[src/rtl/pwm_pkg.sv]
// pwm_pkg: types and default sizes shared by the PWM bank and other
// timer blocks.
//   pwm_mode_e      - counting mode (edge-aligned up-count, center-aligned up/down)
//   PWM_*_DEF       - default channel count, resolution and prescaler width
package pwm_pkg;

    typedef enum logic {
        PWM_EDGE   = 1'b0,
        PWM_CENTER = 1'b1
    } pwm_mode_e;

    localparam int PWM_NCH_DEF  = 4;
    localparam int PWM_R_DEF    = 10;
    localparam int PWM_PS_W_DEF = 16;

endpackage

[src/rtl/pwm_prescaler.sv]
// pwm_prescaler: free-running tick divider, reusable by other timer blocks.
//   clk, rst  - clock, asynchronous active-high reset
//   en        - low holds the counter at 0 and suppresses steps
//   prescale  - one step every prescale+1 cycles
//   step      - combinational, high in the cycle where ps == prescale
module pwm_prescaler
    import pwm_pkg::*;
#(
    parameter int PS_W = PWM_PS_W_DEF
) (
    input  logic            clk,
    input  logic            rst,
    input  logic            en,
    input  logic [PS_W-1:0] prescale,
    output logic            step
);

    logic [PS_W-1:0] ps_q;
    logic [PS_W-1:0] ps_d;

    // NOTE: every signal written here gets a default first, so no path through
    // the block leaves a value unassigned and no latch is inferred.
    always_comb begin
        ps_d = '0;
        step = 1'b0;
        if (en) begin
            if (ps_q == prescale) begin
                step = 1'b1;
            end else if (ps_q < prescale) begin
                ps_d = ps_q + PS_W'(1);
            end
            // ps_q above a freshly lowered prescale falls to 0 without a step.
        end
    end

    // NOTE: state is updated with non-blocking assignments so every flop
    // samples its _d value from before the edge, independent of statement order.
    always_ff @(posedge clk or posedge rst) begin
        if (rst) begin
            ps_q <= '0;
        end else begin
            ps_q <= ps_d;
        end
    end

endmodule

[src/rtl/pwm_bank.sv]
// pwm_bank: NCH-channel PWM generator sharing one period counter.
//   clk, rst     - clock, asynchronous active-high reset
//   en           - global enable; low clears counting, outputs = pol
//   prescale     - counter advances once every prescale+1 cycles
//   center       - 0 edge-aligned, 1 center-aligned (applied at a boundary)
//   top_din/top_wr            - period top shadow write
//   duty_wr/duty_ch/duty_din  - per-channel duty shadow write
//   pol          - per-channel output inversion
//   pwm_out      - registered channel outputs
//   period_tick  - one-cycle pulse after each period boundary
module pwm_bank
    import pwm_pkg::*;
#(
    parameter  int NCH   = PWM_NCH_DEF,
    parameter  int PWM_R = PWM_R_DEF,
    parameter  int PS_W  = PWM_PS_W_DEF,
    localparam int CH_W  = (NCH > 1) ? $clog2(NCH) : 1
) (
    input  logic             clk,
    input  logic             rst,
    input  logic             en,
    input  logic [PS_W-1:0]  prescale,
    input  logic             center,
    input  logic [PWM_R-1:0] top_din,
    input  logic             top_wr,
    input  logic             duty_wr,
    input  logic [CH_W-1:0]  duty_ch,
    input  logic [PWM_R-1:0] duty_din,
    input  logic [NCH-1:0]   pol,
    output logic [NCH-1:0]   pwm_out,
    output logic             period_tick
);

    logic [PWM_R-1:0]          top_shd_q,  top_shd_d;
    logic [PWM_R-1:0]          top_act_q,  top_act_d;
    logic [NCH-1:0][PWM_R-1:0] duty_shd_q, duty_shd_d;
    logic [NCH-1:0][PWM_R-1:0] duty_act_q, duty_act_d;
    pwm_mode_e                 mode_shd_q, mode_shd_d;
    pwm_mode_e                 mode_act_q, mode_act_d;
    logic [PWM_R-1:0]          cnt_q,      cnt_d;
    logic                      dir_down_q, dir_down_d;
    logic                      tick_q,     tick_d;
    logic [NCH-1:0]            out_q,      out_d;

    logic step;
    logic boundary;
    logic load;

    pwm_prescaler #(
        .PS_W (PS_W)
    ) u_prescaler (
        .clk      (clk),
        .rst      (rst),
        .en       (en),
        .prescale (prescale),
        .step     (step)
    );

    // Period counter. A boundary is any step on which cnt lands on 0.
    always_comb begin
        cnt_d      = cnt_q;
        dir_down_d = dir_down_q;
        boundary   = 1'b0;
        if (!en) begin
            cnt_d      = '0;
            dir_down_d = 1'b0;
        end else if (step) begin
            if (mode_act_q == PWM_EDGE) begin
                dir_down_d = 1'b0;
                if (cnt_q >= top_act_q) begin
                    cnt_d    = '0;
                    boundary = 1'b1;
                end else begin
                    cnt_d = cnt_q + PWM_R'(1);
                end
            end else if (top_act_q == '0) begin
                // Degenerate center period: cnt parks at 0, every step wraps.
                cnt_d      = '0;
                dir_down_d = 1'b0;
                boundary   = 1'b1;
            end else if (dir_down_q ? (cnt_q != '0) : (cnt_q >= top_act_q)) begin
                cnt_d = cnt_q - PWM_R'(1);
                if (cnt_q == PWM_R'(1)) begin
                    boundary   = 1'b1;
                    dir_down_d = 1'b0;
                end else begin
                    dir_down_d = 1'b1;
                end
            end else begin
                cnt_d      = cnt_q + PWM_R'(1);
                dir_down_d = 1'b0;
            end
        end
    end

    // Shadow/active registers. Active values load from the pre-write shadow,
    // so a write landing on a boundary shows up one period later. While
    // disabled the shadows are mirrored into the active set every cycle.
    assign load = !en || boundary;

    always_comb begin
        top_shd_d  = top_wr ? top_din : top_shd_q;
        duty_shd_d = duty_shd_q;
        if (duty_wr && (int'(duty_ch) < NCH)) begin
            duty_shd_d[duty_ch] = duty_din;
        end
        mode_shd_d = center ? PWM_CENTER : PWM_EDGE;

        top_act_d  = load ? top_shd_q  : top_act_q;
        duty_act_d = load ? duty_shd_q : duty_act_q;
        mode_act_d = load ? mode_shd_q : mode_act_q;
        tick_d     = boundary;
    end

    // Compare stage: outputs are registered, one cycle behind cnt.
    always_comb begin
        out_d = pol;
        if (en) begin
            for (int i = 0; i < NCH; i++) begin
                out_d[i] = (cnt_q < duty_act_q[i]) ^ pol[i];
            end
        end
    end

    // NOTE: the duty arrays are reset like plain registers because the active
    // values must read 0 straight out of reset; a real RAM would not be.
    always_ff @(posedge clk or posedge rst) begin
        if (rst) begin
            top_shd_q  <= '0;
            top_act_q  <= '0;
            duty_shd_q <= '0;
            duty_act_q <= '0;
            mode_shd_q <= PWM_EDGE;
            mode_act_q <= PWM_EDGE;
            cnt_q      <= '0;
            dir_down_q <= 1'b0;
            tick_q     <= 1'b0;
            out_q      <= '0;
        end else begin
            top_shd_q  <= top_shd_d;
            top_act_q  <= top_act_d;
            duty_shd_q <= duty_shd_d;
            duty_act_q <= duty_act_d;
            mode_shd_q <= mode_shd_d;
            mode_act_q <= mode_act_d;
            cnt_q      <= cnt_d;
            dir_down_q <= dir_down_d;
            tick_q     <= tick_d;
            out_q      <= out_d;
        end
    end

    assign pwm_out     = out_q;
    assign period_tick = tick_q;

endmodule

[config.mk]
export PLATFORM = ihp-sg13g2
export DESIGN_NAME = pwm_bank
export DESIGN_NICKNAME = d
export VERILOG_FILES = /design/src/rtl/pwm_pkg.sv /design/src/rtl/pwm_prescaler.sv /design/src/rtl/pwm_bank.sv
export SDC_FILE = /design/constraint.sdc
export NUM_CORES = 1
export LEC_CHECK = 0
export BUFFER_PORTS_ARGS = -buffer_cell sg13g2_buf_2
export CAP_MARGIN = 10
export CORE_MARGIN = 24
export CORE_UTILIZATION = 45
export DETAILED_ROUTE_END_ITERATION = 10
export PLACE_DENSITY = 0.67
export SLEW_MARGIN = 10
export SYNTH_ARGS = -nofsm -noshare
export SYNTH_HDL_FRONTEND = slang
export SYNTH_SLANG_ARGS = --single-unit
[constraint.sdc]
create_clock -name clk -period 2.9 [get_ports clk]
set_input_delay 0.29 -clock clk [delete_from_list [all_inputs] [get_ports clk]]
set_output_delay 0.29 -clock clk [all_outputs]
set_load 0.02 [all_outputs]
### Word level (Yosys, flattened, before mapping)

Index checks and enable logic that the tools add are counted.

| word-level totals | value |
|---|---|
| output and inout bits | 5 |
| latch bits | 0 |
| register bits | 134 |
| RAM bits | 0 |
| memories | 0 |
| ROM bits | 0 |

| cells by class | value |
|---|---|
| multipliers | 0 |
| magnitude comparators | 8 |
| reductions and logical operators | 5 |
| eq/ne operators | 3 |
| add/subtract/negate cells | 3 |
| shifts and indexed selects | 0 |
| bitwise gates (word level) | 4 |
| divide/modulo/power cells | 0 |
| mux-type cells | 30 |

Operators by type and width:

| kind | count |
|---|---|
| 2-to-1 mux 10 bit | 7 |
| 2-to-1 mux 16 bit | 3 |
| bitwise mux 40 bit | 1 |
| less-than comparator 10 bit | 4 |
| demux 10 bit (select 2 bit) | 1 |
| 2-to-1 mux 1 bit | 17 |
| adder 16 x 1 -> 16 bit (second input constant) | 1 |
| == test 16 bit | 1 |
| less-than comparator 16 bit | 1 |
| adder 10 x 1 -> 10 bit (second input constant) | 1 |
| == test 10 x 1 -> 1 bit (second input constant) | 1 |
| greater-or-equal comparator 10 bit | 1 |
| zero test 10 bit | 1 |
| nonzero test 10 bit | 1 |
| subtractor 10 x 1 -> 10 bit (second input constant) | 1 |
| 2-to-1 mux 4 bit | 1 |
| XOR 1 bit | 4 |
| less-than comparator 2 x 3 -> 1 bit (second input constant) | 1 |
| greater-or-equal comparator 2 x 1 -> 1 bit (second input constant) | 1 |
| != test 2 x 1 -> 1 bit (second input constant) | 1 |
| logical AND 1 bit | 1 |
| zero test 1 bit | 1 |
| logical OR 1 bit | 1 |

### Logic depth before layout (Yosys ltp)

| depth | value |
|---|---|
| depth in word-level cells | 8 |
| depth in mapped cells | 13 |

### Modules after synthesis

From an unflattened synthesis, not the netlist that was laid out.

| unflattened totals | value |
|---|---|
| cell total of the unflattened synthesis | 686 |
| area total of the unflattened synthesis | 12,859.9 sq um |

By module, submodules not included:

| module | cells an instance | instances | area an instance (sq um) |
|---|---|---|---|
| pwm_bank | 547 | 1 | 10,780.6 |
| pwm_prescaler | 139 | 1 | 2,079.3 |

### Worst setup path before layout

No wires, ideal clock.

| timing | value |
|---|---|
| path kind | in2reg |
| start | input prescale[12] |
| end | register mode_act_q |
| path slack | 1.347 ns |
| stages on the path | 11 |
| setup time | 0.118 ns |
| required time | 2.782 ns |
| arrival | 1.435 ns |
| buffers on the path | 2 |
| cells stage by stage | xor2_1 nor4_1 and2_1 nand4_1 or2_1 or3_1 a21oi_2 nor2_2 buf_8 buf_16 mux2_1 |

| on the way | value |
|---|---|
| cells in the longest elaborated chain, start to end | 6 |

Ends and longest elaborated chain:

| element | RTL line | RTL |
|---|---|---|
| from (decl) | pwm_bank.sv:22 | `input logic [PS_W-1:0] prescale,` |
| == test 16 bit | pwm_prescaler.sv:27 | `if (ps_q == prescale) begin` |
| 2-to-1 mux 1 bit | pwm_prescaler.sv:27 |  |
| 2-to-1 mux 1 bit | pwm_prescaler.sv:26 | `if (en) begin` |
| 2-to-1 mux 1 bit | pwm_bank.sv:67 | `end else if (step) begin` |
| 2-to-1 mux 1 bit | pwm_bank.sv:64 | `if (!en) begin` |
| named net boundary | pwm_bank.sv:46 | `logic boundary;` |
| logical OR 1 bit | pwm_bank.sv:99 | `assign load = !en \|\| boundary;` |
| to (signal assigned) | pwm_bank.sv:145 | `mode_act_q <= mode_act_d;` |
| to (decl) | pwm_bank.sv:39 | `pwm_mode_e mode_act_q, mode_act_d;` |

The timed path passes the listed nets, and every way through them passes these cells.
A chain may end at the register's enable or synchronous reset.

### Final worst setup path

| timing | value |
|---|---|
| start | register cnt_q[9] |
| end | register duty_act_q[35] (netlist bit) |

| on the way | value |
|---|---|
| cells in the longest elaborated chain, start to end | 8 |

Ends and longest elaborated chain:

| element | RTL line | RTL |
|---|---|---|
| from (decl) | pwm_bank.sv:40 | `logic [PWM_R-1:0] cnt_q, cnt_d;` |
| from (signal assigned) | pwm_bank.sv:146 | `cnt_q <= cnt_d;` |
| greater-or-equal comparator 10 bit (tied with other cells) | pwm_bank.sv:70, pwm_bank.sv:81 |  |
| 2-to-1 mux 1 bit, on equally long branches | pwm_bank.sv:81, pwm_bank.sv:83 |  |
| 2-to-1 mux 1 bit | pwm_bank.sv:81 | `end else if (dir_down_q ? (cnt_q != '0) : (cnt_q >= top_act_q)) begin` |
| 2-to-1 mux 1 bit | pwm_bank.sv:76 | `end else if (top_act_q == '0) begin` |
| 2-to-1 mux 1 bit (*) | pwm_bank.sv:68 | `if (mode_act_q == PWM_EDGE) begin` |
| 2-to-1 mux 1 bit (*) | pwm_bank.sv:67 |  |
| 2-to-1 mux 1 bit (*) | pwm_bank.sv:64 |  |
| named net boundary | pwm_bank.sv:46 |  |
| logical OR 1 bit (*) | pwm_bank.sv:99 |  |
| to (signal assigned) | pwm_bank.sv:143 | `duty_act_q <= duty_act_d;` |
| to (decl) | pwm_bank.sv:37 | `logic [NCH-1:0][PWM_R-1:0] duty_act_q, duty_act_d;` |

Mark *: on every way through the listed nets, which the timed path passes. The rest lies on a longest branch.

==> flow_summary.ini <==
[final_layout]
antenna_cells = 0
final_layout_size_suffix_gt1_share_pct = 14.0
final.fill_count = 1473
finish.instance_area_sq_mm = 0.0144
area.growth.synth_to_final_pct = 14.3
nets = 825

[logic_synthesis]
yosys.cell_count.top_type = sg13g2_dfrbpq_1
synthFlopType = sg13g2_dfrbpq_1
synth-seq-cells = 134
synthDistinctLibCells = 35
synth-warning-count = 1
ys_seq_area_share_pct = 52.0
synthTopCellsByCount = 134 x sg13g2_dfrbpq_1, 102 x sg13g2_mux2_1, 51 x sg13g2_inv_1
yosys.area.top_type = sg13g2_dfrbpq_1
yosys.area.top_type_share_pct = 52.0
post_synth_instance_area_sq_mm = 0.0126
synth_cells = 657
post_synth_net_total = 705
syn-mean-instance-area_sq_um = 19.2
post_synth_main_area_contributors = sg13g2_dfrbpq_1 52%, sg13g2_mux2_1 15%, sg13g2_o21ai_1 2.7%

[critical_path]
critical-path-slowest-cell = sg13g2_dfrbpq_1
worst_r2r_endpoint = duty_act_q[35]
critPathTopFamily = buffers and inverters
slowest_delay_ns = 0.27
reg2reg_setup_slack_ns = 0.82
critPathBufInv = 2
regToRegStartpoint = cnt_q[9]
worstPathMaxFanout = 8
endpoint_kind = flip-flop
timing.critical_path.cells = xor2_1, nor3_1, a221oi_1, nand2_1, o21ai_1, a21oi_2, nor2_2, buf_1, buf_1, mux2_1
count_of_cells_along_the_worst_register_to_register_path = 10
worst_path_most_repeated_cell = sg13g2_buf_1
critPathLaunchType = flip-flop
crit_required_ns = 3.15
path_class = reg2reg
arrival_time_of_data_at_the_critical_path_endpoint_ns = 2.32

[clock_tree]
cts_repair_resize_count = 0
ctsRootBufferMaster = sg13g2_buf_8
cts.sinks = 134
clock_tree_from_tritoncts = built
clk_pin_slew_worst_setup_hold_paths_ns = 0.02
clock_latency_ns = 0.37
ctsHtreeMaxLevel = 5
post_cts.repair.setup_buffers = 0
ctsLongestPathBuffers = 3
cts_made_buffers = 49

[sta]
worstMarginPinSlew_ns = 0.413
drv_slew = 0
min_period_ns = 2.08
finalHoldViolations = 0
setup_repair_after_global_routing_missed_its_margin = no
maxClockFrequency_ghz = 0.481
final_setup_violating_endpoints = 0
drv_fanout = 1
normalized_max_slew_margin_pct = 83.5
fin_setup_tns_ns = 0
final.period_utilization_pct = 71.6
clock-skew-final_ns = 0.0123

[die]
dieArea_sq_mm = 0.0464
site_rows = 43
dieHeight_um = 216
core_area_sq_mm = 0.0272
floorplan.initialDensity_pct = 46.4
die_w_um = 216
io-pin-count = 53
nWellTaps = 0

[route]
drcViolationCount = 0
top_layer_used = Metal5
metal3RoutedLength_mm = 9.38
dr.pass1.iters = 5
route.vias.total = 4990
per_cell_via_count_in_the_routed_design = 6.39
dr.first_iter.drc_count = 304
ant_nets = 0
metal4RoutedLength_um = 649
wirelength_metal2_mm = 11.5
detail_route.wl_per_cell_um = 27.6
final_wirelength_mm = 21.5

[global_routing]
number_of_antenna_violations_at_the_first_check_in_global_routing = 0
via_count_of_the_first_global_routing_pass = 5229
track_usage_pct = 6.42
grt-ovfl-total = 0
grt_start_max_net_pins = 17
grt_pass1_wl_mm = 34.2

[hold_path]
worst_hold_class = in2reg
whs_endpoint = pwm_out[2]
hp-start = pol[2]
hold_depth = 2

[power]
p_leak_nw = 902
powerDensity_mw_per_mm2 = 392
ir_worst_vdd_mv = 6.35

[outcome]
outcome = finished, violations left
failed_checks = fanout limit

[flow_run]
max_cap_violations = 0

[placement]
detailedPlacementHpwl_mm = 16.7
place.gp.congestion = 0.469
post_dp_cell_area_sq_mm = 0.0129
port_buffers = 52
how the worst max path moves through the flow:
stage	from	endpoint	slack, ns	cells past startpoint
4_1_cts	cnt_q[2]	duty_act_q[37]	0.81	11
6_report	cnt_q[9]	duty_act_q[35]	0.82	10
2_1_floorplan	rst	cnt_q[0]	0.11	1
5_1_grt	cnt_q[5]	duty_act_q[26]	0.63	11
3_5_place_dp	prescale[11]	duty_act_q[26]	0.76	12
3_3_place_gp	prescale[12]	duty_act_q[27]	0.86	12
metal layers:
metal	global-route usage [%]	up-vias
Metal1	-	2635
Metal2	15.9	2227
Metal3	10.3	126
Metal4	0.0963	2
Metal5	0	-
state kept, by name (all words and copies together), names as in the netlist, 4 cells and up:
name	count
top_act_q	10
cnt_q	10
u_prescaler.ps_q	16
duty_shd_q	40
top_shd_q	10
duty_act_q	40
pwm_out	4
cells in the final DEF (no fill, tap or decap):
master / netlist / routed
sg13g2_a21o_1: 7 / 7
sg13g2_or4_1: 2 / 2
sg13g2_nand3b_1: 3 / 3
sg13g2_nand3_1: 22 / 22
sg13g2_buf_2: 5 / 53
sg13g2_inv_1: 51 / 57
sg13g2_or3_1: 3 / 3
sg13g2_nand2b_1: 25 / 25
sg13g2_nor2_2: 2 / 2
sg13g2_a21oi_1: 24 / 24
sg13g2_a22oi_1: 15 / 15
sg13g2_nand2_1: 40 / 40
sg13g2_nor2_1: 42 / 42
sg13g2_mux4_1: 1 / 1
sg13g2_nor4_1: 6 / 6
sg13g2_xor2_1: 13 / 13
sg13g2_a221oi_1: 18 / 18
sg13g2_xnor2_1: 19 / 19
sg13g2_mux2_1: 102 / 102
sg13g2_dfrbpq_1: 134 / 134
sg13g2_and2_1: 6 / 6
sg13g2_or2_1: 3 / 3
sg13g2_dlygate4sd3_1: 0 / 1
sg13g2_and4_1: 2 / 2
sg13g2_buf_1: 13 / 49
sg13g2_buf_8: 6 / 33
sg13g2_nor4_2: 2 / 2
sg13g2_buf_16: 5 / 16
sg13g2_nor3_1: 15 / 15
sg13g2_nor2b_1: 19 / 19
sg13g2_o21ai_1: 37 / 37
sg13g2_inv_2: 1 / 1
sg13g2_a21oi_2: 1 / 1
sg13g2_nand2_2: 1 / 1
sg13g2_nand4_1: 7 / 7
logic make-up (layout without fill, tap and decap cells):
| kind of cell | Yosys count | count (layout) | synth area share, % |
|---|---|---|---|
| AND/OR/NAND/NOR | 200 | 200 | 14.0 |
| flip-flops | 134 | 134 | 52.0 |
| buffers and inverters | 86 | 210 | 6.85 |
| AO/OA/AOI/OAI | 102 | 102 | 8.56 |
| multiplexers | 103 | 103 | 15.0 |
| XOR/XNOR | 32 | 32 | 3.68 |
final cells by class:
cell class	count	area, sq um	share of cell area, %
flip-flops and latches	134	6560	45.5
multi-input cells	437	5200	36.0
clock buffers	49	1500	10.4
repair buffers	103	853	5.91
inverters	52	285	1.97
clock inverters	6	32.7	0.226
where the power goes:
group / total, W / switching [W] / internal (W)
logic: 0.000403 / 0.000170 / 0.000233
clock network: 0.00230 / 0.000660 / 0.00164
registers: 0.00296 / 0.000132 / 0.00283
total: 0.00567 / 0.000962 / 0.00470
stage by stage:
| step | util [%] | hold WS (ns) | cells | power (W) | worst slack (ns) |
|---|---|---|---|---|---|
| floorplan | - | 0.274 | 657 | 0.00327 | 0.113 |
| global placement | 47.3 | 0.294 | 725 | 0.00336 | 0.859 |
| detailed placement | 47.3 | 0.296 | 725 | 0.00339 | 0.758 |
| CTS | 53.0 | 0.0557 | 781 | 0.00570 | 0.809 |
| global route | 53.0 | 0.0144 | 781 | 0.00586 | 0.629 |
| finish | 53.0 | 0.0610 | 781 | 0.00567 | 0.823 |
timing repair:
action	4_1_cts	5_1_grt
setup endpoints to repair	0	0
hold endpoints to repair	1	0
hold buffers	1	0
(Power assumes the default switching activity.)
